This run uses the IHP SG13G2 PDK with a modified .lib file. The gates' delay, capacitance and power values were changed, so the results differ from those of the original IHP SG13G2. The other PDK files (.lef, .gds, wire RC) are unchanged.

## config.mk

```make
export PLATFORM = ihp-sg13g2
export DESIGN_NAME = intra_net_xfer_ctrl
export DESIGN_NICKNAME = d
export VERILOG_FILES = /design/src/rtl/intra_net_pkg.sv /design/src/rtl/intra_net_requant.sv /design/src/rtl/intra_net_xfer_ctrl.sv
export SDC_FILE = /design/constraint.sdc
export NUM_CORES = 1
export LEC_CHECK = 0
export BUFFER_PORTS_ARGS = -buffer_cell sg13g2_buf_1
export CELL_PAD_IN_SITES_DETAIL_PLACEMENT = 1
export CELL_PAD_IN_SITES_GLOBAL_PLACEMENT = 1
export CORE_ASPECT_RATIO = 1.5
export CORE_MARGIN = 25
export CORE_UTILIZATION = 49
export CTS_BUF_LIST = sg13g2_buf_8
export DETAILED_ROUTE_END_ITERATION = 6
export LIB_FILES = /design/modified/sg13g2_stdcell_typ_1p20V_25C.lib
export PLACE_DENSITY = 0.94
export SYNTH_ARGS = -nofsm -noshare
export SYNTH_HDL_FRONTEND = slang
export SYNTH_SLANG_ARGS = --single-unit
```

## constraint.sdc

```tcl
create_clock -name clk -period 4.66 [get_ports clk]
set_clock_uncertainty 0.15 [all_clocks]
set_input_delay 0.932 -clock clk [delete_from_list [all_inputs] [get_ports clk]]
set_output_delay 0.932 -clock clk [all_outputs]
set_load 0.005 [all_outputs]
```

## src/rtl/intra_net_pkg.sv

```systemverilog
// Shared FSM encoding and default widths for the output-buffer to activation-buffer transfer path.
// Used by intra_net_xfer_ctrl and intra_net_requant.
package intra_net_pkg;

    localparam int DEF_OUT_DATA_WIDTH = 32;
    localparam int DEF_ACT_DATA_WIDTH = 8;
    localparam int DEF_ADDR_WIDTH     = 10;
    localparam int DEF_DIM_WIDTH      = 8;
    localparam int DEF_SHIFT_WIDTH    = 5;

    typedef enum logic [1:0] {
        IDLE  = 2'd0,
        RUN   = 2'd1,
        DRAIN = 2'd2,
        DONE  = 2'd3
    } xfer_state_t;

endpackage

```

## src/rtl/intra_net_requant.sv

```systemverilog
// Combinational requantizer: round half up, arithmetic shift right, saturate to the activation range.
// Build option INTRA_NET_RELU_EN clamps negative results to zero before saturation.
module intra_net_requant
    import intra_net_pkg::*;
#(
    parameter int OUT_DATA_WIDTH = DEF_OUT_DATA_WIDTH,
    parameter int ACT_DATA_WIDTH = DEF_ACT_DATA_WIDTH,
    parameter int SHIFT_WIDTH    = DEF_SHIFT_WIDTH
) (
    input  logic [OUT_DATA_WIDTH-1:0] data,
    input  logic [SHIFT_WIDTH-1:0]    shift,
    output logic [ACT_DATA_WIDTH-1:0] result
);

    // One guard bit keeps the rounding add from overflowing.
    localparam int XW = OUT_DATA_WIDTH + 1;
    localparam logic signed [XW-1:0] ACT_MAX = XW'((64'sd1 <<< (ACT_DATA_WIDTH - 1)) - 64'sd1);
    localparam logic signed [XW-1:0] ACT_MIN = ~ACT_MAX;

    logic signed [XW-1:0] wide;
    logic signed [XW-1:0] rnd;
    logic signed [XW-1:0] shifted;
    logic signed [XW-1:0] clipped;

    always_comb begin
        // NOTE: every variable gets a default before any branch so no latch is inferred.
        wide    = XW'($signed(data));
        rnd     = '0;
        if (shift != '0) begin
            rnd = XW'(1) << (shift - SHIFT_WIDTH'(1));
        end
        shifted = (wide + rnd) >>> shift;
        clipped = shifted;
`ifdef INTRA_NET_RELU_EN
        if (shifted[XW-1]) begin
            clipped = '0;
        end
`endif
        if (clipped > ACT_MAX) begin
            result = ACT_MAX[ACT_DATA_WIDTH-1:0];
        end else if (clipped < ACT_MIN) begin
            result = ACT_MIN[ACT_DATA_WIDTH-1:0];
        end else begin
            result = clipped[ACT_DATA_WIDTH-1:0];
        end
    end

endmodule

```

## src/rtl/intra_net_xfer_ctrl.sv

```systemverilog
// Walks a row x col tile of the output buffer, requantizes each word and writes it to the activation buffer.
// Build option INTRA_NET_RELU_EN selects ReLU clamping in the requantizer; ports and timing are unchanged.
module intra_net_xfer_ctrl
    import intra_net_pkg::*;
#(
    parameter int OUT_DATA_WIDTH = DEF_OUT_DATA_WIDTH,
    parameter int ACT_DATA_WIDTH = DEF_ACT_DATA_WIDTH,
    parameter int ADDR_WIDTH     = DEF_ADDR_WIDTH,
    parameter int DIM_WIDTH      = DEF_DIM_WIDTH,
    parameter int SHIFT_WIDTH    = DEF_SHIFT_WIDTH,
    parameter int RD_LAT         = 1
) (
    input  logic                      clk,
    input  logic                      reset,
    input  logic                      start,
    input  logic [ADDR_WIDTH-1:0]     o_base_addr,
    input  logic [ADDR_WIDTH-1:0]     a_base_addr,
    input  logic [DIM_WIDTH-1:0]      num_of_col,
    input  logic [DIM_WIDTH-1:0]      num_of_row,
    input  logic [SHIFT_WIDTH-1:0]    shift,
    input  logic                      hold,
    output logic                      busy,
    output logic                      done,
    output logic                      o_rd_en,
    output logic [ADDR_WIDTH-1:0]     o_addr,
    input  logic [OUT_DATA_WIDTH-1:0] o_rd_data,
    output logic                      a_w_en,
    output logic [ADDR_WIDTH-1:0]     a_addr,
    output logic [ACT_DATA_WIDTH-1:0] a_w_data
);

    localparam logic [DIM_WIDTH-1:0]  DIM_ONE  = DIM_WIDTH'(1);
    localparam logic [ADDR_WIDTH-1:0] ADDR_ONE = ADDR_WIDTH'(1);

    xfer_state_t              state;
    logic [ADDR_WIDTH-1:0]    o_base_q;
    logic [ADDR_WIDTH-1:0]    a_base_q;
    logic [DIM_WIDTH-1:0]     cols_q;
    logic [DIM_WIDTH-1:0]     rows_q;
    logic [SHIFT_WIDTH-1:0]   shift_q;
    logic [DIM_WIDTH-1:0]     col;
    logic [DIM_WIDTH-1:0]     row;
    logic [ADDR_WIDTH-1:0]    ptr;

    // Shadow pipeline: one slot per read-latency cycle, carrying the linear index with each read.
    logic [RD_LAT-1:0]        pipe_vld;
    logic [ADDR_WIDTH-1:0]    pipe_idx [RD_LAT];

    logic [ACT_DATA_WIDTH-1:0] rq_data;
    logic                      issue;
    logic                      wrap_col;
    logic                      last_elem;

    // Reads respond to hold in the same cycle, so issue is decoded from the state register.
    assign issue     = (state == RUN) && !hold;
    assign wrap_col  = (col == cols_q - DIM_ONE);
    assign last_elem = wrap_col && (row == rows_q - DIM_ONE);
    assign o_rd_en   = issue;
    assign o_addr    = issue ? (o_base_q + ptr) : '0;

    intra_net_requant #(
        .OUT_DATA_WIDTH (OUT_DATA_WIDTH),
        .ACT_DATA_WIDTH (ACT_DATA_WIDTH),
        .SHIFT_WIDTH    (SHIFT_WIDTH)
    ) u_requant (
        .data   (o_rd_data),
        .shift  (shift_q),
        .result (rq_data)
    );

    // NOTE: the index payload has no reset; only the valid bits decide whether a slot is live.
    always_ff @(posedge clk) begin
        pipe_idx[0] <= ptr;
        for (int i = 1; i < RD_LAT; i++) begin
            pipe_idx[i] <= pipe_idx[i-1];
        end
    end

    // NOTE: all state here uses non-blocking assignments so every register sees pre-edge values.
    always_ff @(posedge clk) begin
        if (reset) begin
            state    <= IDLE;
            busy     <= 1'b0;
            done     <= 1'b0;
            o_base_q <= '0;
            a_base_q <= '0;
            cols_q   <= '0;
            rows_q   <= '0;
            shift_q  <= '0;
            col      <= '0;
            row      <= '0;
            ptr      <= '0;
            pipe_vld <= '0;
            a_w_en   <= 1'b0;
            a_addr   <= '0;
            a_w_data <= '0;
        end else begin
            done <= 1'b0;

            pipe_vld[0] <= issue;
            for (int i = 1; i < RD_LAT; i++) begin
                pipe_vld[i] <= pipe_vld[i-1];
            end

            // Data, address and enable of a write are registered together.
            a_w_en <= pipe_vld[RD_LAT-1];
            if (pipe_vld[RD_LAT-1]) begin
                a_addr   <= a_base_q + pipe_idx[RD_LAT-1];
                a_w_data <= rq_data;
            end

            case (state)
                IDLE: begin
                    if (start) begin
                        o_base_q <= o_base_addr;
                        a_base_q <= a_base_addr;
                        cols_q   <= num_of_col;
                        rows_q   <= num_of_row;
                        shift_q  <= shift;
                        col      <= '0;
                        row      <= '0;
                        ptr      <= '0;
                        busy     <= 1'b1;
                        if (num_of_col == '0 || num_of_row == '0) begin
                            state <= DONE;
                            done  <= 1'b1;
                        end else begin
                            state <= RUN;
                        end
                    end
                end

                RUN: begin
                    if (!hold) begin
                        ptr <= ptr + ADDR_ONE;
                        if (wrap_col) begin
                            col <= '0;
                            row <= row + DIM_ONE;
                        end else begin
                            col <= col + DIM_ONE;
                        end
                        if (last_elem) begin
                            state <= DRAIN;
                        end
                    end
                end

                // The write register retires its last entry in the cycle the pipeline runs empty.
                DRAIN: begin
                    if (pipe_vld == '0) begin
                        state <= DONE;
                        done  <= 1'b1;
                    end
                end

                DONE: begin
                    state <= IDLE;
                    busy  <= 1'b0;
                end

                default: begin
                    state <= IDLE;
                    busy  <= 1'b0;
                end
            endcase
        end
    end

endmodule
```

## ihp-sg13g2_excerpts/config.mk

```make
# From ihp-sg13g2/config.mk (excerpt)
# The design's config.mk overrides what is set with ?=.
export DONT_USE_CELLS += \
sg13g2_lgcp_1 \
sg13g2_sighold \
sg13g2_slgcp_1 \
sg13g2_dfrbp_2
export MIN_ROUTING_LAYER    ?= Metal2
export MAX_ROUTING_LAYER    ?= Metal5
```

## ihp-sg13g2_excerpts/tech.lef

```lef
# From ihp-sg13g2/lef/sg13g2_tech.lef (excerpt)
LAYER Metal1
  TYPE ROUTING ;
  DIRECTION HORIZONTAL ;
  PITCH 0.42 ;
  WIDTH 0.16 ;
END Metal1
LAYER Metal2
  TYPE ROUTING ;
  DIRECTION VERTICAL ;
  PITCH 0.48 ;
  WIDTH 0.20 ;
END Metal2
LAYER Metal3
  TYPE ROUTING ;
  DIRECTION HORIZONTAL ;
  PITCH 0.42 ;
  WIDTH 0.20 ;
END Metal3
LAYER Metal4
  TYPE ROUTING ;
  DIRECTION VERTICAL ;
  PITCH 0.48 ;
  WIDTH 0.20 ;
END Metal4
LAYER Metal5
  TYPE ROUTING ;
  DIRECTION HORIZONTAL ;
  PITCH 0.42 ;
  WIDTH 0.20 ;
END Metal5
# From ihp-sg13g2/lef/sg13g2_stdcell.lef (excerpt)
SITE CoreSite
  CLASS CORE ;
  SIZE 0.48 BY 3.78 ;
END CoreSite
```

## ihp-sg13g2_excerpts/setRC.tcl

```tcl
# From ihp-sg13g2/setRC.tcl (excerpt)
# kohm/um and pF/um, for estimates until the routed wires are extracted.
set_layer_rc -layer Metal2 -resistance 2.53519E-03 -capacitance 1.69121E-04
set_layer_rc -layer Metal3 -resistance 1.54329E-03 -capacitance 1.82832E-04
set_layer_rc -layer Metal4 -resistance 6.31424E-04 -capacitance 1.66454E-04
set_layer_rc -layer Metal5 -resistance 6.84051E-04 -capacitance 8.57431E-05
set_wire_rc -signal -resistance 2.07259E-03 -capacitance 1.73072E-04
set_wire_rc -clock -resistance 2.48603E-03 -capacitance 1.44812E-04
```

## ihp-sg13g2_excerpts/modified/cells.lib

```liberty
/* modified .lib (not the original values) */
/* An excerpt, not the whole library; the values are the modified ones that the flow read. Cells:
   for some kinds of gate, the type with the most instances after synthesis (run 1). It also covers
   part of the worst setup path after layout (run 1). Some of that path's arcs have their delay
   table, with only the index points near the path's slews and loads. Of an arc's conditions, only
   those that set its delay on the path are kept. The other tables are samples, cut to their first
   index points. Other cells, attributes and tables are omitted. */
/* /design/modified/sg13g2_stdcell_typ_1p20V_25C.lib (modified) */
library (sg13g2_stdcell_typ_1p20V_25C) {
  delay_model : table_lookup;
  capacitive_load_unit (1,pf);
  leakage_power_unit : "1pW";
  time_unit : "1ns";
  voltage_unit : "1V";
  input_threshold_pct_fall : 50;
  input_threshold_pct_rise : 50;
  nom_voltage : 1.2;
  output_threshold_pct_fall : 50;
  output_threshold_pct_rise : 50;
  slew_lower_threshold_pct_fall : 20;
  slew_lower_threshold_pct_rise : 20;
  slew_upper_threshold_pct_fall : 80;
  slew_upper_threshold_pct_rise : 80;
  power_lut_template (POWER_7x7ds1) {
    variable_1 : input_transition_time;
    variable_2 : total_output_net_capacitance;
  }
  lu_table_template (TIMING_DELAY_7x7ds1) {
    variable_1 : input_net_transition;
    variable_2 : total_output_net_capacitance;
  }
  power_lut_template (passive_POWER_7x1ds1) {
    variable_1 : input_transition_time;
  }
  cell (sg13g2_a21o_1) {
    area : 12.7008;
    pin (X) {
      direction : "output";
      function : "((A1*A2)+B1)";
      timing () {
        related_pin : "A1";
        timing_sense : positive_unate;
        timing_type : combinational;
        when : "!B1";
        cell_fall (TIMING_DELAY_7x7ds1) {
          index_1 ("0.0966, 0.174");
          index_2 ("0.001, 0.0234");
          values ( \
            "0.115818, 0.176919", \
            "0.134903, 0.197677" \
          );
        }
      }
    }
    pin (A1) {
      direction : "input";
      capacitance : 0.002473;
    }
    pin (A2) {
      direction : "input";
      capacitance : 0.00255468;
    }
    pin (B1) {
      direction : "input";
      capacitance : 0.00239478;
    }
  }
  cell (sg13g2_a21oi_1) {
    area : 9.072;
    cell_leakage_power : 156.833;
    pin (Y) {
      direction : "output";
      function : "!((A1*A2)+B1)";
      internal_power () {
        related_pin : "B1";
        rise_power (POWER_7x7ds1) {
          index_1 ("0.0186, 0.0966, 0.174");
          index_2 ("0.001, 0.0234");
          values ( \
            "0.00328512, 0.00394057", \
            "0.00319805, 0.00357601", \
            "0.00342363, 0.00346388" \
          );
        }
      }
    }
    pin (A1) {
      direction : "input";
      capacitance : 0.00274267;
    }
    pin (A2) {
      direction : "input";
      capacitance : 0.00277504;
    }
    pin (B1) {
      direction : "input";
      capacitance : 0.00261924;
    }
  }
  cell (sg13g2_and2_1) {
    area : 9.072;
    cell_leakage_power : 100.455;
    pin (X) {
      direction : "output";
      function : "(A*B)";
      timing () {
        related_pin : "A";
        timing_sense : positive_unate;
        timing_type : combinational;
        cell_rise (TIMING_DELAY_7x7ds1) {
          index_1 ("0.0186, 0.0966");
          index_2 ("0.001, 0.0234, 0.039");
          values ( \
            "0.0417674, 0.0851017, 0.112635", \
            "0.0620469, 0.105994, 0.133479" \
          );
        }
      }
    }
    pin (A) {
      direction : "input";
      capacitance : 0.00244086;
    }
    pin (B) {
      direction : "input";
      capacitance : 0.00243468;
    }
  }
  cell (sg13g2_buf_1) {
    area : 7.2576;
    cell_leakage_power : 78.3251;
    pin (X) {
      direction : "output";
      function : "A";
    }
    pin (A) {
      direction : "input";
      capacitance : 0.00181071;
    }
  }
  cell (sg13g2_buf_2) {
    area : 9.072;
    pin (X) {
      direction : "output";
      function : "A";
      timing () {
        related_pin : "A";
        timing_sense : positive_unate;
        timing_type : combinational;
        cell_rise (TIMING_DELAY_7x7ds1) {
          index_1 ("0.0186, 0.0966, 0.174");
          index_2 ("0.001, 0.0468, 0.078");
          values ( \
            "0.0543863, 0.122416, 0.164868", \
            "0.0907031, 0.159781, 0.202187", \
            "0.114201, 0.184716, 0.227187" \
          );
        }
      }
    }
    pin (A) {
      direction : "input";
      capacitance : 0.00209541;
    }
  }
  cell (sg13g2_dfrbpq_1) {
    area : 48.9888;
    cell_leakage_power : 745.353;
    pin (Q) {
      direction : "output";
      function : "IQ";
      timing () {
        related_pin : "CLK";
        timing_sense : non_unate;
        timing_type : rising_edge;
        cell_rise (TIMING_DELAY_7x7ds1) {
          index_1 ("0.0186, 0.0966");
          index_2 ("0.039, 0.0648, 0.108");
          values ( \
            "0.275467, 0.350212, 0.474535", \
            "0.315259, 0.389632, 0.514038" \
          );
        }
      }
    }
    pin (CLK) {
      direction : "input";
      capacitance : 0.00265889;
      internal_power () {
        rise_power (passive_POWER_7x1ds1) {
          index_1 ("0.0186, 0.0966");
          values ( \
            "0.01889, 0.0182295" \
          );
        }
      }
    }
    pin (D) {
      direction : "input";
      capacitance : 0.00136284;
    }
    pin (RESET_B) {
      direction : "input";
      capacitance : 0.00488319;
    }
    ff (IQ,IQN) {
      clear : "RESET_B'";
      clocked_on : "CLK";
      next_state : "D";
    }
  }
  cell (sg13g2_inv_1) {
    area : 5.4432;
    cell_leakage_power : 60.4831;
    pin (Y) {
      direction : "output";
      function : "!(A)";
    }
    pin (A) {
      direction : "input";
      capacitance : 0.00286745;
    }
  }
  cell (sg13g2_inv_4) {
    area : 10.8864;
    pin (Y) {
      direction : "output";
      function : "!(A)";
      timing () {
        related_pin : "A";
        timing_sense : negative_unate;
        timing_type : combinational;
        cell_fall (TIMING_DELAY_7x7ds1) {
          index_1 ("0.0186, 0.0966, 0.174");
          index_2 ("0.001, 0.0936");
          values ( \
            "0.0141502, 0.0627394", \
            "0.0278229, 0.102379", \
            "0.0347425, 0.131915" \
          );
        }
      }
    }
    pin (A) {
      direction : "input";
      capacitance : 0.0112211;
    }
  }
  cell (sg13g2_mux2_1) {
    area : 18.144;
    cell_leakage_power : 234.022;
    pin (X) {
      direction : "output";
      function : "(!S*A0)+(S*A1)";
    }
    pin (A0) {
      direction : "input";
      capacitance : 0.00261372;
    }
    pin (A1) {
      direction : "input";
      capacitance : 0.00271153;
    }
    pin (S) {
      direction : "input";
      capacitance : 0.00474729;
    }
  }
  cell (sg13g2_mux4_1) {
    area : 38.1024;
    pin (X) {
      direction : "output";
      function : "(A0*(!S0*!S1))+(A1*(S0*!S1))+(A2*(!S0*S1))+(A3*(S0*S1))";
      timing () {
        related_pin : "A1";
        timing_sense : positive_unate;
        timing_type : combinational;
        cell_fall (TIMING_DELAY_7x7ds1) {
          index_1 ("0.174, 0.3294, 0.6408");
          index_2 ("0.001, 0.0234, 0.039");
          values ( \
            "0.214525, 0.293913, 0.333003", \
            "0.254071, 0.335687, 0.375411", \
            "0.312613, 0.399506, 0.440674" \
          );
        }
      }
    }
    pin (A0) {
      direction : "input";
      capacitance : 0.00261546;
    }
    pin (A1) {
      direction : "input";
      capacitance : 0.00259416;
    }
    pin (A2) {
      direction : "input";
      capacitance : 0.00261419;
    }
    pin (A3) {
      direction : "input";
      capacitance : 0.00267224;
    }
    pin (S0) {
      direction : "input";
      capacitance : 0.00775385;
    }
    pin (S1) {
      direction : "input";
      capacitance : 0.00471697;
    }
  }
  cell (sg13g2_nand2_1) {
    area : 7.2576;
    cell_leakage_power : 108.869;
    pin (Y) {
      direction : "output";
      function : "!(A*B)";
      internal_power () {
        related_pin : "B";
        rise_power (POWER_7x7ds1) {
          index_1 ("0.0186, 0.0966, 0.174");
          index_2 ("0.001, 0.0234, 0.039");
          values ( \
            "0.0025895, 0.00278536, 0.0027526", \
            "0.00238699, 0.00260465, 0.00261155", \
            "0.00254143, 0.00252279, 0.00257205" \
          );
        }
      }
    }
    pin (A) {
      direction : "input";
      capacitance : 0.00282821;
    }
    pin (B) {
      direction : "input";
      capacitance : 0.00291856;
    }
  }
  cell (sg13g2_nand2b_1) {
    area : 9.072;
    pin (Y) {
      direction : "output";
      function : "!(!A_N*B)";
      timing () {
        related_pin : "A_N";
        timing_sense : positive_unate;
        timing_type : combinational;
        cell_rise (TIMING_DELAY_7x7ds1) {
          index_1 ("0.174, 0.3294, 0.6408");
          index_2 ("0.001, 0.0234, 0.039");
          values ( \
            "0.0873095, 0.141961, 0.177745", \
            "0.111613, 0.168101, 0.203813", \
            "0.14445, 0.206022, 0.241533" \
          );
        }
      }
    }
    pin (A_N) {
      direction : "input";
      capacitance : 0.00219734;
    }
    pin (B) {
      direction : "input";
      capacitance : 0.00296486;
    }
  }
  cell (sg13g2_nor2_1) {
    area : 7.2576;
    cell_leakage_power : 80.4358;
    pin (Y) {
      direction : "output";
      function : "!(A+B)";
    }
    pin (A) {
      direction : "input";
      capacitance : 0.00279743;
    }
    pin (B) {
      direction : "input";
      capacitance : 0.00268554;
    }
  }
  cell (sg13g2_nor3_1) {
    area : 9.072;
    pin (Y) {
      direction : "output";
      function : "!(A+B+C)";
      timing () {
        related_pin : "A";
        timing_sense : negative_unate;
        timing_type : combinational;
        cell_rise (TIMING_DELAY_7x7ds1) {
          index_1 ("0.0186, 0.0966");
          index_2 ("0.001, 0.0234");
          values ( \
            "0.0882816, 0.316942", \
            "0.117691, 0.348432" \
          );
        }
      }
    }
    pin (A) {
      direction : "input";
      capacitance : 0.0027701;
    }
    pin (B) {
      direction : "input";
      capacitance : 0.00278048;
    }
    pin (C) {
      direction : "input";
      capacitance : 0.00266686;
    }
  }
  cell (sg13g2_o21ai_1) {
    area : 9.072;
    cell_leakage_power : 151.968;
    pin (Y) {
      direction : "output";
      function : "!((A1+A2)*B1)";
      timing () {
        related_pin : "A2";
        timing_sense : negative_unate;
        timing_type : combinational;
        cell_rise (TIMING_DELAY_7x7ds1) {
          index_1 ("0.0186, 0.0966");
          index_2 ("0.001, 0.0234, 0.039, 0.0648");
          values ( \
            "0.064917, 0.240164, 0.359347, 0.55623", \
            "0.0975661, 0.279711, 0.399285, 0.596299" \
          );
        }
      }
    }
    pin (A1) {
      direction : "input";
      capacitance : 0.00246123;
    }
    pin (A2) {
      direction : "input";
      capacitance : 0.00243864;
    }
    pin (B1) {
      direction : "input";
      capacitance : 0.00234303;
    }
  }
  cell (sg13g2_or2_1) {
    area : 9.072;
    cell_leakage_power : 128.682;
    pin (X) {
      direction : "output";
      function : "(A+B)";
      timing () {
        related_pin : "A";
        timing_sense : positive_unate;
        timing_type : combinational;
        cell_rise (TIMING_DELAY_7x7ds1) {
          index_1 ("0.0186, 0.0966");
          index_2 ("0.001, 0.0234, 0.039");
          values ( \
            "0.0653854, 0.141916, 0.192298", \
            "0.108495, 0.185632, 0.236076" \
          );
        }
      }
    }
    pin (A) {
      direction : "input";
      capacitance : 0.0017775;
    }
    pin (B) {
      direction : "input";
      capacitance : 0.00165393;
    }
  }
  cell (sg13g2_tiehi) {
    area : 7.2576;
    cell_leakage_power : 74.9053;
    pin (L_HI) {
      direction : "output";
      function : "1";
    }
  }
  cell (sg13g2_xnor2_1) {
    area : 14.5152;
    cell_leakage_power : 157.761;
    pin (Y) {
      direction : "output";
      function : "!(A^B)";
      timing () {
        related_pin : "A";
        timing_sense : non_unate;
        timing_type : combinational;
        cell_rise (TIMING_DELAY_7x7ds1) {
          index_1 ("0.0186, 0.0966, 0.174");
          index_2 ("0.001, 0.0234");
          values ( \
            "0.0364454, 0.124898", \
            "0.0548983, 0.146451", \
            "0.0663616, 0.165066" \
          );
        }
      }
    }
    pin (A) {
      direction : "input";
      capacitance : 0.00387904;
    }
    pin (B) {
      direction : "input";
      capacitance : 0.00351093;
    }
  }
}
```

Results with the modified .lib:
# The excerpt's cells in the synthesized netlist (run 1)
[synth_cells_by_type]
columns = ["cell_type", "n", "area_um2"]
rows = [
  ["nand2_1", 215, 1560.4],
  ["buf_1", 188, 1364.4],
  ["a21oi_1", 181, 1642.0],
  ["nor2_1", 181, 1313.6],
  ["o21ai_1", 131, 1188.4],
  ["dfrbpq_1", 101, 4947.9],
  ["xnor2_1", 77, 1117.7],
  ["nor3_1", 76, 689.5],
  ["inv_1", 58, 315.7],
  ["buf_2", 46, 417.3],
  ["and2_1", 45, 408.2],
  ["mux2_1", 38, 689.5],
  ["a21o_1", 38, 482.6],
  ["nand2b_1", 31, 281.2],
  ["or2_1", 19, 172.4],
  ["mux4_1", 9, 342.9],
  ["inv_4", 1, 10.9],
  ["tiehi", 1, 7.3],
  ["types not in the excerpt (26)", 492, 6475.6],
  ["all cells", 1928, 23427.5],
]

# Worst setup path after layout (run 1), arc by arc
# Extracted parasitics: loads include the wires, and delays are computed at the effective capacitance, not at the whole load.
[layout_launch]
path_type = "register -> register"
launch_clk_at_ns = 0.2132
[layout_arcs]
columns = ["cell_type", "pins", "edges", "wire_delay_in_ns", "input_slew_ns", "fanout", "load_cap_pF", "cell_delay_ns"]
rows = [
  ["dfrbpq_1", "CLK->Q", "rise->rise", 0.0000, 0.0297, 7, 0.0457, 0.2995],
  ["buf_1", "A->X", "rise->rise", 0.0021, 0.1977, 8, 0.0358, 0.2037],
  ["buf_1", "A->X", "rise->rise", 0.0004, 0.1473, 6, 0.0299, 0.1758],
  ["inv_4", "A->Y", "rise->fall", 0.0003, 0.1242, 6, 0.0341, 0.0594],
  ["buf_1", "A->X", "fall->fall", 0.0004, 0.0434, 6, 0.0284, 0.1260],
  ["nor3_1", "A->Y", "fall->rise", 0.0002, 0.0910, 2, 0.0159, 0.2687],
  ["a22oi_1", "B1->Y", "rise->fall", 0.0004, 0.2717, 4, 0.0166, 0.1816],
  ["a21o_1", "A1->X", "fall->fall", 0.0002, 0.1401, 2, 0.0097, 0.1506],
  ["o21ai_1", "A2->Y", "fall->rise", 0.0001, 0.0440, 6, 0.0343, 0.3358],
  ["a21oi_2", "A2->Y", "rise->fall", 0.0009, 0.3990, 8, 0.0576, 0.2909],
  ["a221oi_1", "B2->Y", "fall->rise", 0.0008, 0.2183, 4, 0.0259, 0.3813],
  ["nand2b_1", "A_N->Y", "rise->rise", 0.0004, 0.3622, 2, 0.0099, 0.1377],
  ["nand4_1", "B->Y", "rise->fall", 0.0001, 0.0544, 4, 0.0265, 0.2361],
  ["mux4_1", "A1->X", "fall->fall", 0.0006, 0.2586, 3, 0.0193, 0.3016],
  ["nor4_1", "B->Y", "fall->rise", 0.0002, 0.0946, 1, 0.0064, 0.2293],
  ["a21oi_1", "A1->Y", "rise->fall", 0.0001, 0.1920, 1, 0.0087, 0.1278],
  ["nor4_2", "C->Y", "fall->rise", 0.0001, 0.0898, 1, 0.0058, 0.1632],
  ["buf_2", "A->X", "rise->rise", 0.0001, 0.1333, 7, 0.0369, 0.1561],
  ["nor2b_2", "A->Y", "rise->fall", 0.0005, 0.0832, 1, 0.0059, 0.0511],
  ["a221oi_1", "A1->Y", "fall->rise", 0.0001, 0.0360, 1, 0.0031, 0.1256],
]
[layout_capture]
arrival_ns = 4.2226
required_ns = 4.5804
path_slack_ns = 0.3578

Results with the modified .lib:
==> results of run 1 <==
state kept, by name, indices dropped and copies added, names as in the netlist, 2 cells and up:
register and count:
a_addr 10, a_base_q 10, o_base_q 10, pipe_idx 10, ptr 10, a_w_data 8
col 8, cols_q 8, row 8, rows_q 8, shift_q 5, state 2
final cells by class:
| class | count | area share, % |
|---|---|---|
| flip-flops and latches | 101 | 21.0 |
| inverters | 60 | 1.42 |
| repair buffers | 266 | 8.21 |
| clock inverters | 11 | 0.254 |
| tie cells | 101 | 3.11 |
| multi-input cells | 1476 | 64.3 |
| clock buffers | 17 | 1.70 |
how the worst min path moves through the flow:
stage               startpoint  depth (start not counted)        endpoint  slack, ps
floorplan               ptr[0]                          0  pipe_idx[0][0]         50
global placement        ptr[9]                          0  pipe_idx[0][9]         80
detailed placement      ptr[9]                          0  pipe_idx[0][9]         90
CTS                     ptr[9]                          0  pipe_idx[0][9]        100
global route            ptr[9]                          0  pipe_idx[0][9]        120
finish                  ptr[9]                          0  pipe_idx[0][9]        100
cell families after synthesis:
logic type / count (synthesis) / share of synthesized area [%]
compound gates: 472 / 20.9
xor+xnor: 95 / 5.89
flops: 101 / 21.1
other cells: 1 / 0.0310
simple gates: 861 / 33.4
mux: 48 / 4.49
buf+inv: 350 / 14.1
power by group:
group | switching (mW) | total [mW] | internal [mW]
clock network | 0.217 | 0.536 | 0.317
logic | 0.439 | 0.773 | 0.334
registers | 0.0231 | 2.10 | 2.08
worst reg2reg max path: cells and delay by family (launching register included):
| kind | cells | stage delay, ps |
|---|---|---|
| buffers and inverters | 5 | 740 |
| AOI/OAI and AO/OA | 7 | 1600 |
| and+or+nand+nor | 6 | 1090 |
| DFF | 1 | 300 |
| muxes | 1 | 300 |
routing by layer:
metal / track usage (%) / share of wire [%] / vias to the layer above
Metal1: - / - / 6838
Metal2: 33.5 / 50 / 7000
Metal3: 14.3 / 34 / 1093
Metal4: 4.09 / 16 / 32
Metal5: 0 / 0.25 / -
synth_stat cells (2+ instances only):
library cell / n
nor4_1: 32
buf_1: 188
nand2_2: 2
nand3b_1: 25
and2_1: 45
nor2b_1: 28
nor4_2: 12
buf_2: 46
or3_1: 17
or2_1: 19
a21o_1: 38
nand3_1: 69
inv_1: 58
buf_16: 5
and4_1: 8
a22oi_1: 48
o21ai_1: 131
mux4_1: 9
buf_8: 25
xor2_1: 18
a221oi_1: 60
nand4_1: 47
a21oi_2: 13
nor2_1: 181
mux2_1: 38
buf_4: 26
xnor2_1: 77
and3_1: 21
a21oi_1: 181
nor2b_2: 3
nand2b_1: 31
or4_1: 11
nor2_2: 8
nor3_2: 9
nor3_1: 76
nand2_1: 215
dfrbpq_1: 101
stage by stage:
stage	setup slack [ps]	area (sq um)	std cells	hold slack (ps)	utilization (%)
after global placement	422	23100	2003	78.9	49.0
final	358	23600	2032	102	50.0
after global routing	97.7	23600	2032	115	50.0
after floorplan	1060	24200	2028	47.2	-
after CTS	382	23600	2031	104	50.0
after detailed placement	179	23100	2003	94.6	49.0
==> results.json, run 1 <==
{
  "status": "complete, but fails checks",
  "violations": "fanout limit",
  "gp_congestion": 0.596,
  "clock_latency_ps": 220,
  "synth-main-ff-cell": "dfrbpq_1",
  "grt_max_degree": 17,
  "max-cap-violations": 0,
  "max_freq_mhz": 232,
  "synth_area_per_cell_sq_um": 12.2,
  "rows": 70,
  "n_fill_cell": 3694,
  "cts_setup_buffers": 0,
  "cts_root_buffer": "buf_8",
  "numCtsBuffers": 17,
  "path_cells": "buf_1 > buf_1 > inv_4 > buf_1 > nor3_1 > a22oi_1 > a21o_1 > o21ai_1 > a21oi_2 > a221oi_1 > nand2b_1 > nand4_1 > mux4_1 > nor4_1 > a21oi_1 > nor4_2 > buf_2 > nor2b_2 > a221oi_1",
  "cp.arrival_ps": 4220,
  "synth_area_sq_mm": 0.0234,
  "critPathRequiredTime_ps": 4580,
  "drcViolationCount": 0,
  "max_stage_delay_ps": 380,
  "crit_end": "a_w_data[2]",
  "totalWireLength_mm": 69.0,
  "drv_fanout": 1,
  "die-area_sq_mm": 0.0726,
  "die_w_um": 229,
  "ys_seq_area_share_pct": 21.1,
  "wl_metal3_mm": 23.4,
  "grt_pass1_vias": 14035,
  "period_share_pct": 92.3,
  "start_util_pct": 49.7,
  "cts_hold_buf": 0,
  "startpoint": "shift_q[2]",
  "grt_pass1_wl_mm": 104,
  "drt_iter0_drc": 1643,
  "cp_common_cell": "buf_1",
  "hold_path.class": "reg2reg",
  "clk_pin_slew_ps": 30,
  "final_cell_mix": "buf_1 (263), nand2_1 (215), nor2_1 (181), a21oi_1 (181), o21ai_1 (131)",
  "register_area_sq_mm": 0.00495,
  "ys_warn_count": 1,
  "synth_top_area_share_pct": 21.1,
  "setup_tns_ps": 0,
  "multi_input_area_sq_mm": 0.0152,
  "vdd_drop_max_mv": 5.01,
  "dr.pass1.iters": 5,
  "tapCellCount": 0,
  "tightest_slew_ps": 580,
  "worst-path-buf-inv": 5,
  "cp_max_fo": 8,
  "post-dp-hpwl_mm": 57.5,
  "antennaDiodeCount": 0,
  "slew_headroom_pct": 76.9,
  "cpLargestDelayFamily": "compound AO/OA/AOI/OAI gates",
  "hold_violations": 0,
  "r2r_cells": 19,
  "synth_cells": 1928,
  "ant_nets": 0,
  "ios": 109,
  "cts.sinks": 101,
  "clk_path_buf_depth": 2,
  "htreeDepth": 4,
  "finalSetupViolCount": 0,
  "vias": 14963,
  "die_h_um": 318,
  "wl_metal2_mm": 34.7,
  "wire_per_inst_um": 34.0,
  "finalPower_mw": 3.41,
  "tritoncts": "done",
  "grt.overflow.total": 0,
  "viasPerCell": 7.36,
  "critPathCaptureType": "flip-flop",
  "final_net_count": 2100,
  "total_leakage_power_nw": 1640,
  "ff2ff_setup_slack_ps": 360,
  "port_buffers": 108,
  "power.density_mw_per_mm2": 145,
  "critPathKind": "reg2reg",
  "r2r_end": "a_w_data[2]",
  "cts-resized-gates": 0,
  "antenna_found_initial": 0,
  "metal4_length_mm": 10.7,
  "r2r-start": "shift_q[2]",
  "start_kind": "flip-flop",
  "coreArea_sq_mm": 0.0471,
  "grt_util_all_layers_pct": 12.4,
  "slew_viol_final": 0,
  "ys_ff_latch": 101,
  "synth_cell_types": 44,
  "drive_above_1_share_pct": 3.59,
  "slowest_stage": "a221oi_1",
  "rsz0062_at_grt": "no",
  "ys_top_cells_by_area": "dfrbpq_1 (21%), a21oi_1 (7.0%), nand2_1 (6.7%), buf_1 (5.8%), nor2_1 (5.6%)",
  "period_minus_slack_ps": 4300,
  "mostFrequentLayoutCell": "buf_1",
  "cp.depth": 19,
  "area_delta_synth_final_pct": 0.627,
  "synth_area_leader_cell": "dfrbpq_1"
}
(Power assumes the default switching activity.)
==> run 2: changes to the inputs <==
--- a/config.mk
+++ b/config.mk
@@ -14,7 +14,8 @@
 export CTS_BUF_LIST = sg13g2_buf_8
 export DETAILED_ROUTE_END_ITERATION = 6
 export LIB_FILES = /design/modified/sg13g2_stdcell_typ_1p20V_25C.lib
-export PLACE_DENSITY = 0.94
+export PLACE_DENSITY = 0.95
+export REMOVE_ABC_BUFFERS = 1
 export SYNTH_ARGS = -nofsm -noshare
 export SYNTH_HDL_FRONTEND = slang
 export SYNTH_SLANG_ARGS = --single-unit
Results with the modified .lib:
==> run 2 against run 1 <==
  * The flow still finishes with violations (fanout limit)
  * Maximum frequency shrank 1.2%
  * Utilization grew 0.11 points
  * Final area grew 0.22%
  * Sequential share of layout area is essentially flat
  * Setup slack lost 51 ps
  * Combinational power grew 0.8%
  * Sequential cell count is the same
  * Power grew 0.39%
  * Critical path depth is the same
  * Routed wire length grew 1.9%
  * Clock power grew 1%
  * Largest cell class unchanged
  * Largest power group unchanged
==> results.json, run 2 (synthesis results as in run 1) <==
{
  "switchingPower_mw": 0.691,
  "top_usage_layer": "Metal2",
  "setup_tns_ps": 0,
  "drive_above_1_share_pct": 3.78,
  "numCtsBuffers": 17,
  "max_freq_mhz": 230,
  "r2r-start": "shift_q[3]",
  "r2r_cells": 19,
  "cts_root_buffer": "buf_8",
  "status": "complete, but fails checks",
  "cp.arrival_ps": 4290,
  "wire_per_inst_um": 34.5,
  "die-area_sq_mm": 0.0726,
  "critPathKind": "reg2reg",
  "max-cap-violations": 0,
  "critPathCaptureType": "flip-flop",
  "tightest_slew_ps": 546,
  "pwr-share-seq_pct": 61.4,
  "die_w_um": 229,
  "totalWireLength_mm": 70.4,
  "cts.sinks": 101,
  "cp_max_fo": 8,
  "antennaDiodeCount": 0,
  "start_util_pct": 49.7,
  "drcViolationCount": 0,
  "hold_start": "ptr[9]",
  "r2r_end": "a_w_data[0]",
  "htreeDepth": 4,
  "ff2ff_setup_slack_ps": 310,
  "internal-power_mw": 2.73,
  "switching_share_pct": 20.2,
  "power.density_mw_per_mm2": 145,
  "antenna_found_initial": 1,
  "ios": 109,
  "clock_latency_ps": 220,
  "grt_max_degree": 17,
  "slew_headroom_pct": 78.2,
  "violations": "fanout limit",
  "min_to": "pipe_idx[0][9]",
  "clkPwrFrac_pct": 15.8,
  "vias": 15249,
  "grt_pass1_vias": 14301,
  "coreArea_sq_mm": 0.0471,
  "ant_nets": 0,
  "grt_use_metal4_pct": 3.45,
  "critPathRequiredTime_ps": 4600,
  "drt_iter0_drc": 1732,
  "port_buffers": 108,
  "area_delta_synth_final_pct": 0.844,
  "rows": 70,
  "fin_cells": 2038,
  "dr.pass1.iters": 5,
  "gp_congestion": 0.580,
  "rsz0062_at_grt": "no",
  "die_h_um": 318,
  "clk_path_buf_depth": 2,
  "hold_depth": 0,
  "grt_util_all_layers_pct": 12.7,
  "grt_use_metal2_pct": 34.0,
  "viasPerCell": 7.48,
  "drv_fanout": 1,
  "post-dp-hpwl_mm": 56.5,
  "final_net_count": 2106,
  "cts-resized-gates": 0,
  "total_leakage_power_nw": 1640,
  "grt.overflow.total": 0,
  "clk_pin_slew_ps": 30,
  "grt_pass1_wl_mm": 106,
  "finalSetupViolCount": 0,
  "tritoncts": "done",
  "vdd_drop_max_mv": 3.45,
  "hold_path.class": "reg2reg",
  "period_share_pct": 93.4,
  "cts_hold_buf": 0,
  "dpl.cell_count": 2006,
  "pwr-share-comb_pct": 22.8,
  "period_minus_slack_ps": 4350,
  "fin_util_pct": 50.1,
  "n_fill_cell": 3666,
  "final_cell_mix": "buf_1 (265), nand2_1 (215), nor2_1 (181), a21oi_1 (181), o21ai_1 (131)",
  "metal3_usage_pct": 15.4,
  "mostFrequentLayoutCell": "buf_1",
  "tapCellCount": 0,
  "slew_viol_final": 0,
  "start_kind": "flip-flop",
  "hold_violations": 0
}
run 2: cell count changes in the layout (fill, tap and decap cells not counted):
cell	previous run	this run
buf_1	263	265
buf_2	3	7
run 2: area by class of cell:
cell class / instances / area [sq um] / area share [%]
Inverter: 60 / 334 / 1.41
Clock buffer: 17 / 401 / 1.70
Clock inverter: 11 / 59.9 / 0.253
Sequential cell: 101 / 4950 / 20.9
Tie cell: 101 / 733 / 3.10
Multi-Input combinational cell: 1476 / 15200 / 64.2
Timing Repair Buffer: 272 / 1990 / 8.41
run 2: worst max-delay path, stage by stage (launching register included):
cell	delay, ps
dfrbpq_1	280
buf_1	220
buf_1	190
nand3b_1	350
nor3_1	320
nor3_1	200
o21ai_1	320
and3_1	140
a21o_1	200
a21oi_2	130
xnor2_1	90
a221oi_1	410
and3_1	140
mux4_1	210
nand3_1	110
nor4_2	210
nor2_1	80
o21ai_1	260
buf_1	170
a21oi_2	60
run 2: worst max path at each step:
stage | start | endpoint | slack, ps | cells after the start
after floorplan | shift_q[1] | a_w_data[2] | 550 | 16
after global placement | o_rd_data[1] | a_w_data[2] | 290 | 16
after detailed placement | o_rd_data[1] | a_w_data[6] | 20 | 16
after CTS | o_rd_data[1] | a_w_data[6] | 260 | 16
after global routing | shift_q[3] | a_w_data[3] | 70 | 19
final | shift_q[3] | a_w_data[0] | 310 | 19
run 2: timing repair:
item	CTS	global route
setup buffers	0	4
endpoints found under the setup margin	0	7
hold endpoints to repair	0	0
run 2: through the flow:
stage / power (mW) / setup slack, ps / hold slack, ps / area, sq um
after floorplan: 2.62 / 553 / 68.8 / 21200
after global placement: 2.84 / 291 / 85.1 / 23100
after detailed placement: 2.87 / 18.4 / 103 / 23100
after CTS: 3.41 / 264 / 104 / 23600
after global routing: 3.52 / 72.3 / 120 / 23600
final: 3.43 / 307 / 112 / 23600
run 2: layer usage:
metal / routed length, um / vias to the layer above
Metal1: - / 6848
Metal2: 35100 / 7279
Metal3: 25000 / 1107
Metal4: 10300 / 15
Metal5: 72 / -
run 2: power by group through the flow:
stage | Combinational [mW] | Sequential [mW] | Clock [mW]
final | 0.779 | 2.10 | 0.542
after global routing | 0.837 | 2.11 | 0.578
after CTS | 0.759 | 2.10 | 0.547
after detailed placement | 0.748 | 2.12 | 0
after global placement | 0.719 | 2.12 | 0
after floorplan | 0.488 | 2.13 | 0
==> run 3: changes to the inputs <==
--- a/config.mk
+++ b/config.mk
@@ -8,7 +8,7 @@
 export BUFFER_PORTS_ARGS = -buffer_cell sg13g2_buf_1
 export CELL_PAD_IN_SITES_DETAIL_PLACEMENT = 1
 export CELL_PAD_IN_SITES_GLOBAL_PLACEMENT = 1
-export CORE_ASPECT_RATIO = 1.5
+export CORE_ASPECT_RATIO = 0.9
 export CORE_MARGIN = 25
 export CORE_UTILIZATION = 49
 export CTS_BUF_LIST = sg13g2_buf_8
==> constraint.sdc (replaced) <==
create_clock -name clk -period 4.66 [get_ports clk]
set_clock_uncertainty 0.15 [all_clocks]
set_input_delay 0.466 -clock clk [delete_from_list [all_inputs] [get_ports clk]]
set_output_delay 0.466 -clock clk [all_outputs]
set_load 0.005 [all_outputs]
Results with the modified .lib:
==> run 3 against run 2 <==
  * The flow still finishes with violations (fanout limit)
  * Clock power rose by 1%
  * Die area down 0.58%
  * Via count is essentially flat
  * Critical path type unchanged
  * Critical endpoint is now a_w_data[2]
  * Largest power group unchanged
==> results.json, run 3 (synthesis results as in run 1) <==
{
  "grt_util_all_layers_pct": 12.7,
  "slew_headroom_pct": 76.7,
  "totalWireLength_mm": 72.5,
  "fin_cells": 2033,
  "start_kind": "flip-flop",
  "antenna_found_initial": 0,
  "critPathKind": "reg2reg",
  "start_util_pct": 49.9,
  "fin_util_pct": 50.3,
  "gp_congestion": 0.604,
  "cts_hold_buf": 0,
  "post-dp-hpwl_mm": 55.8,
  "r2r-start": "shift_q[3]",
  "cp_max_fo": 8,
  "tightest_slew_ps": 585,
  "die_w_um": 280,
  "finalSetupViolCount": 0,
  "grt_max_degree": 17,
  "mostFrequentLayoutCell": "buf_1",
  "numCtsBuffers": 17,
  "viasPerCell": 7.50,
  "vias": 15256,
  "period_minus_slack_ps": 4550,
  "n_fill_cell": 3679,
  "cp.arrival_ps": 4470,
  "final_cell_mix": "buf_1 (263), nand2_1 (215), nor2_1 (181), a21oi_1 (181), o21ai_1 (131)",
  "grt_pass1_wl_mm": 107,
  "drive_above_1_share_pct": 3.69,
  "die_h_um": 257,
  "vdd_drop_max_mv": 2.06,
  "power.density_mw_per_mm2": 146,
  "rows": 54,
  "critPathCaptureType": "flip-flop",
  "max-cap-violations": 0,
  "drcViolationCount": 0,
  "cts_root_buffer": "buf_8",
  "max_stage_delay_ps": 360,
  "hold_violations": 0,
  "port_buffers": 108,
  "path_cells": "buf_1 > buf_1 > buf_1 > nand3b_1 > nor2_1 > xnor2_1 > nor3_1 > nand3_1 > a221oi_1 > buf_1 > or3_1 > a21o_1 > nand4_1 > a221oi_1 > nand3_1 > nor2_1 > nand4_1 > nor4_2 > buf_2 > buf_1 > nor2b_2 > a221oi_1",
  "violations": "fanout limit",
  "ant_nets": 0,
  "final_net_count": 2101,
  "slew_viol_final": 0,
  "drv_fanout": 1,
  "ff2ff_setup_slack_ps": 110,
  "cp_common_cell": "buf_1",
  "clk_path_buf_depth": 2,
  "clk_pin_slew_ps": 40,
  "crit_end": "a_w_data[2]",
  "dr.pass1.iters": 6,
  "grt.overflow.total": 0,
  "max_freq_mhz": 220,
  "wire_per_inst_um": 35.6,
  "htreeDepth": 4,
  "status": "complete, but fails checks",
  "r2r_cells": 22,
  "clock_latency_ps": 220,
  "register_area_sq_mm": 0.00495,
  "grt_pass1_vias": 14560,
  "tapCellCount": 0,
  "multi_input_area_sq_mm": 0.0152,
  "r2r_end": "a_w_data[2]",
  "tritoncts": "done",
  "startpoint": "shift_q[3]",
  "drt_iter0_drc": 1592,
  "hold_path.class": "reg2reg",
  "critPathRequiredTime_ps": 4570,
  "die-area_sq_mm": 0.0722,
  "total_leakage_power_nw": 1620,
  "antennaDiodeCount": 0,
  "setup_tns_ps": 0,
  "slowest_stage": "nor3_1",
  "period_share_pct": 97.7,
  "cts.sinks": 101,
  "coreArea_sq_mm": 0.0469,
  "ios": 109,
  "dpl.cell_count": 1996,
  "area_delta_synth_final_pct": 0.681
}
-- run 3: cell count changes in the layout (fill, tap and decap cells not counted) --
cell / previous run / this run
buf_2: 7 / 4
buf_1: 265 / 263
nor2b_1: 28 / 27
nor2b_2: 3 / 4
-- run 3: layout make-up --
| cell class | instances | share of cell area (%) |
|---|---|---|
| multi-input combinational | 1476 | 64.3 |
| timing repair buffer | 267 | 8.25 |
| clock inverter | 11 | 0.254 |
| tie | 101 | 3.11 |
| sequential | 101 | 21.0 |
| inverter | 60 | 1.42 |
| clock buffer | 17 | 1.70 |
-- run 3: worst min path at each step --
| stage | start | end | depth (start not counted) |
|---|---|---|---|
| 2_1_floorplan | ptr[9] | pipe_idx[0][9] | 0 |
| 3_3_place_gp | ptr[7] | pipe_idx[0][7] | 0 |
| 3_5_place_dp | ptr[7] | pipe_idx[0][7] | 0 |
| 4_1_cts | ptr[9] | pipe_idx[0][9] | 0 |
| 5_1_grt | ptr[9] | pipe_idx[0][9] | 0 |
| 6_report | ptr[9] | pipe_idx[0][9] | 0 |
-- run 3: metrics by stage --
step	hold WS, ps	power (mW)	setup WS, ps	instance area, sq um
after floorplan	68.8	2.62	553	21200
after global placement	85.3	2.83	456	23100
after detailed placement	102	2.87	328	23100
after CTS	113	3.41	174	23500
after global routing	129	3.53	-82.9	23600
final	115	3.45	105	23600
-- run 3: per-layer routing --
| metal | global-route usage [%] | routed length, um | up-vias |
|---|---|---|---|
| Metal5 | 0 | 440 | - |
| Metal4 | 1.17 | 7440 | 52 |
| Metal3 | 19.3 | 30400 | 1058 |
| Metal2 | 31.5 | 34200 | 7301 |
| Metal1 | - | - | 6845 |
-- run 3: report_power, final --
| part | switching, mW | internal [mW] |
|---|---|---|
| logic | 0.462 | 0.334 |
| registers | 0.0238 | 2.08 |
| clock network | 0.229 | 0.318 |
-- run 3: repair_timing --
item,CTS,global route
endpoints found under the setup margin,0,7
resized for setup,0,1
setup buffers,0,9
-- run 3: worst max-delay path, delay by kind of cell, from the launching register on --
family	cells	cell delay [ps]
compound gates	4	680
buf+inv	6	1140
simple gates	11	2060
flops	1	220
xor+xnor	1	160
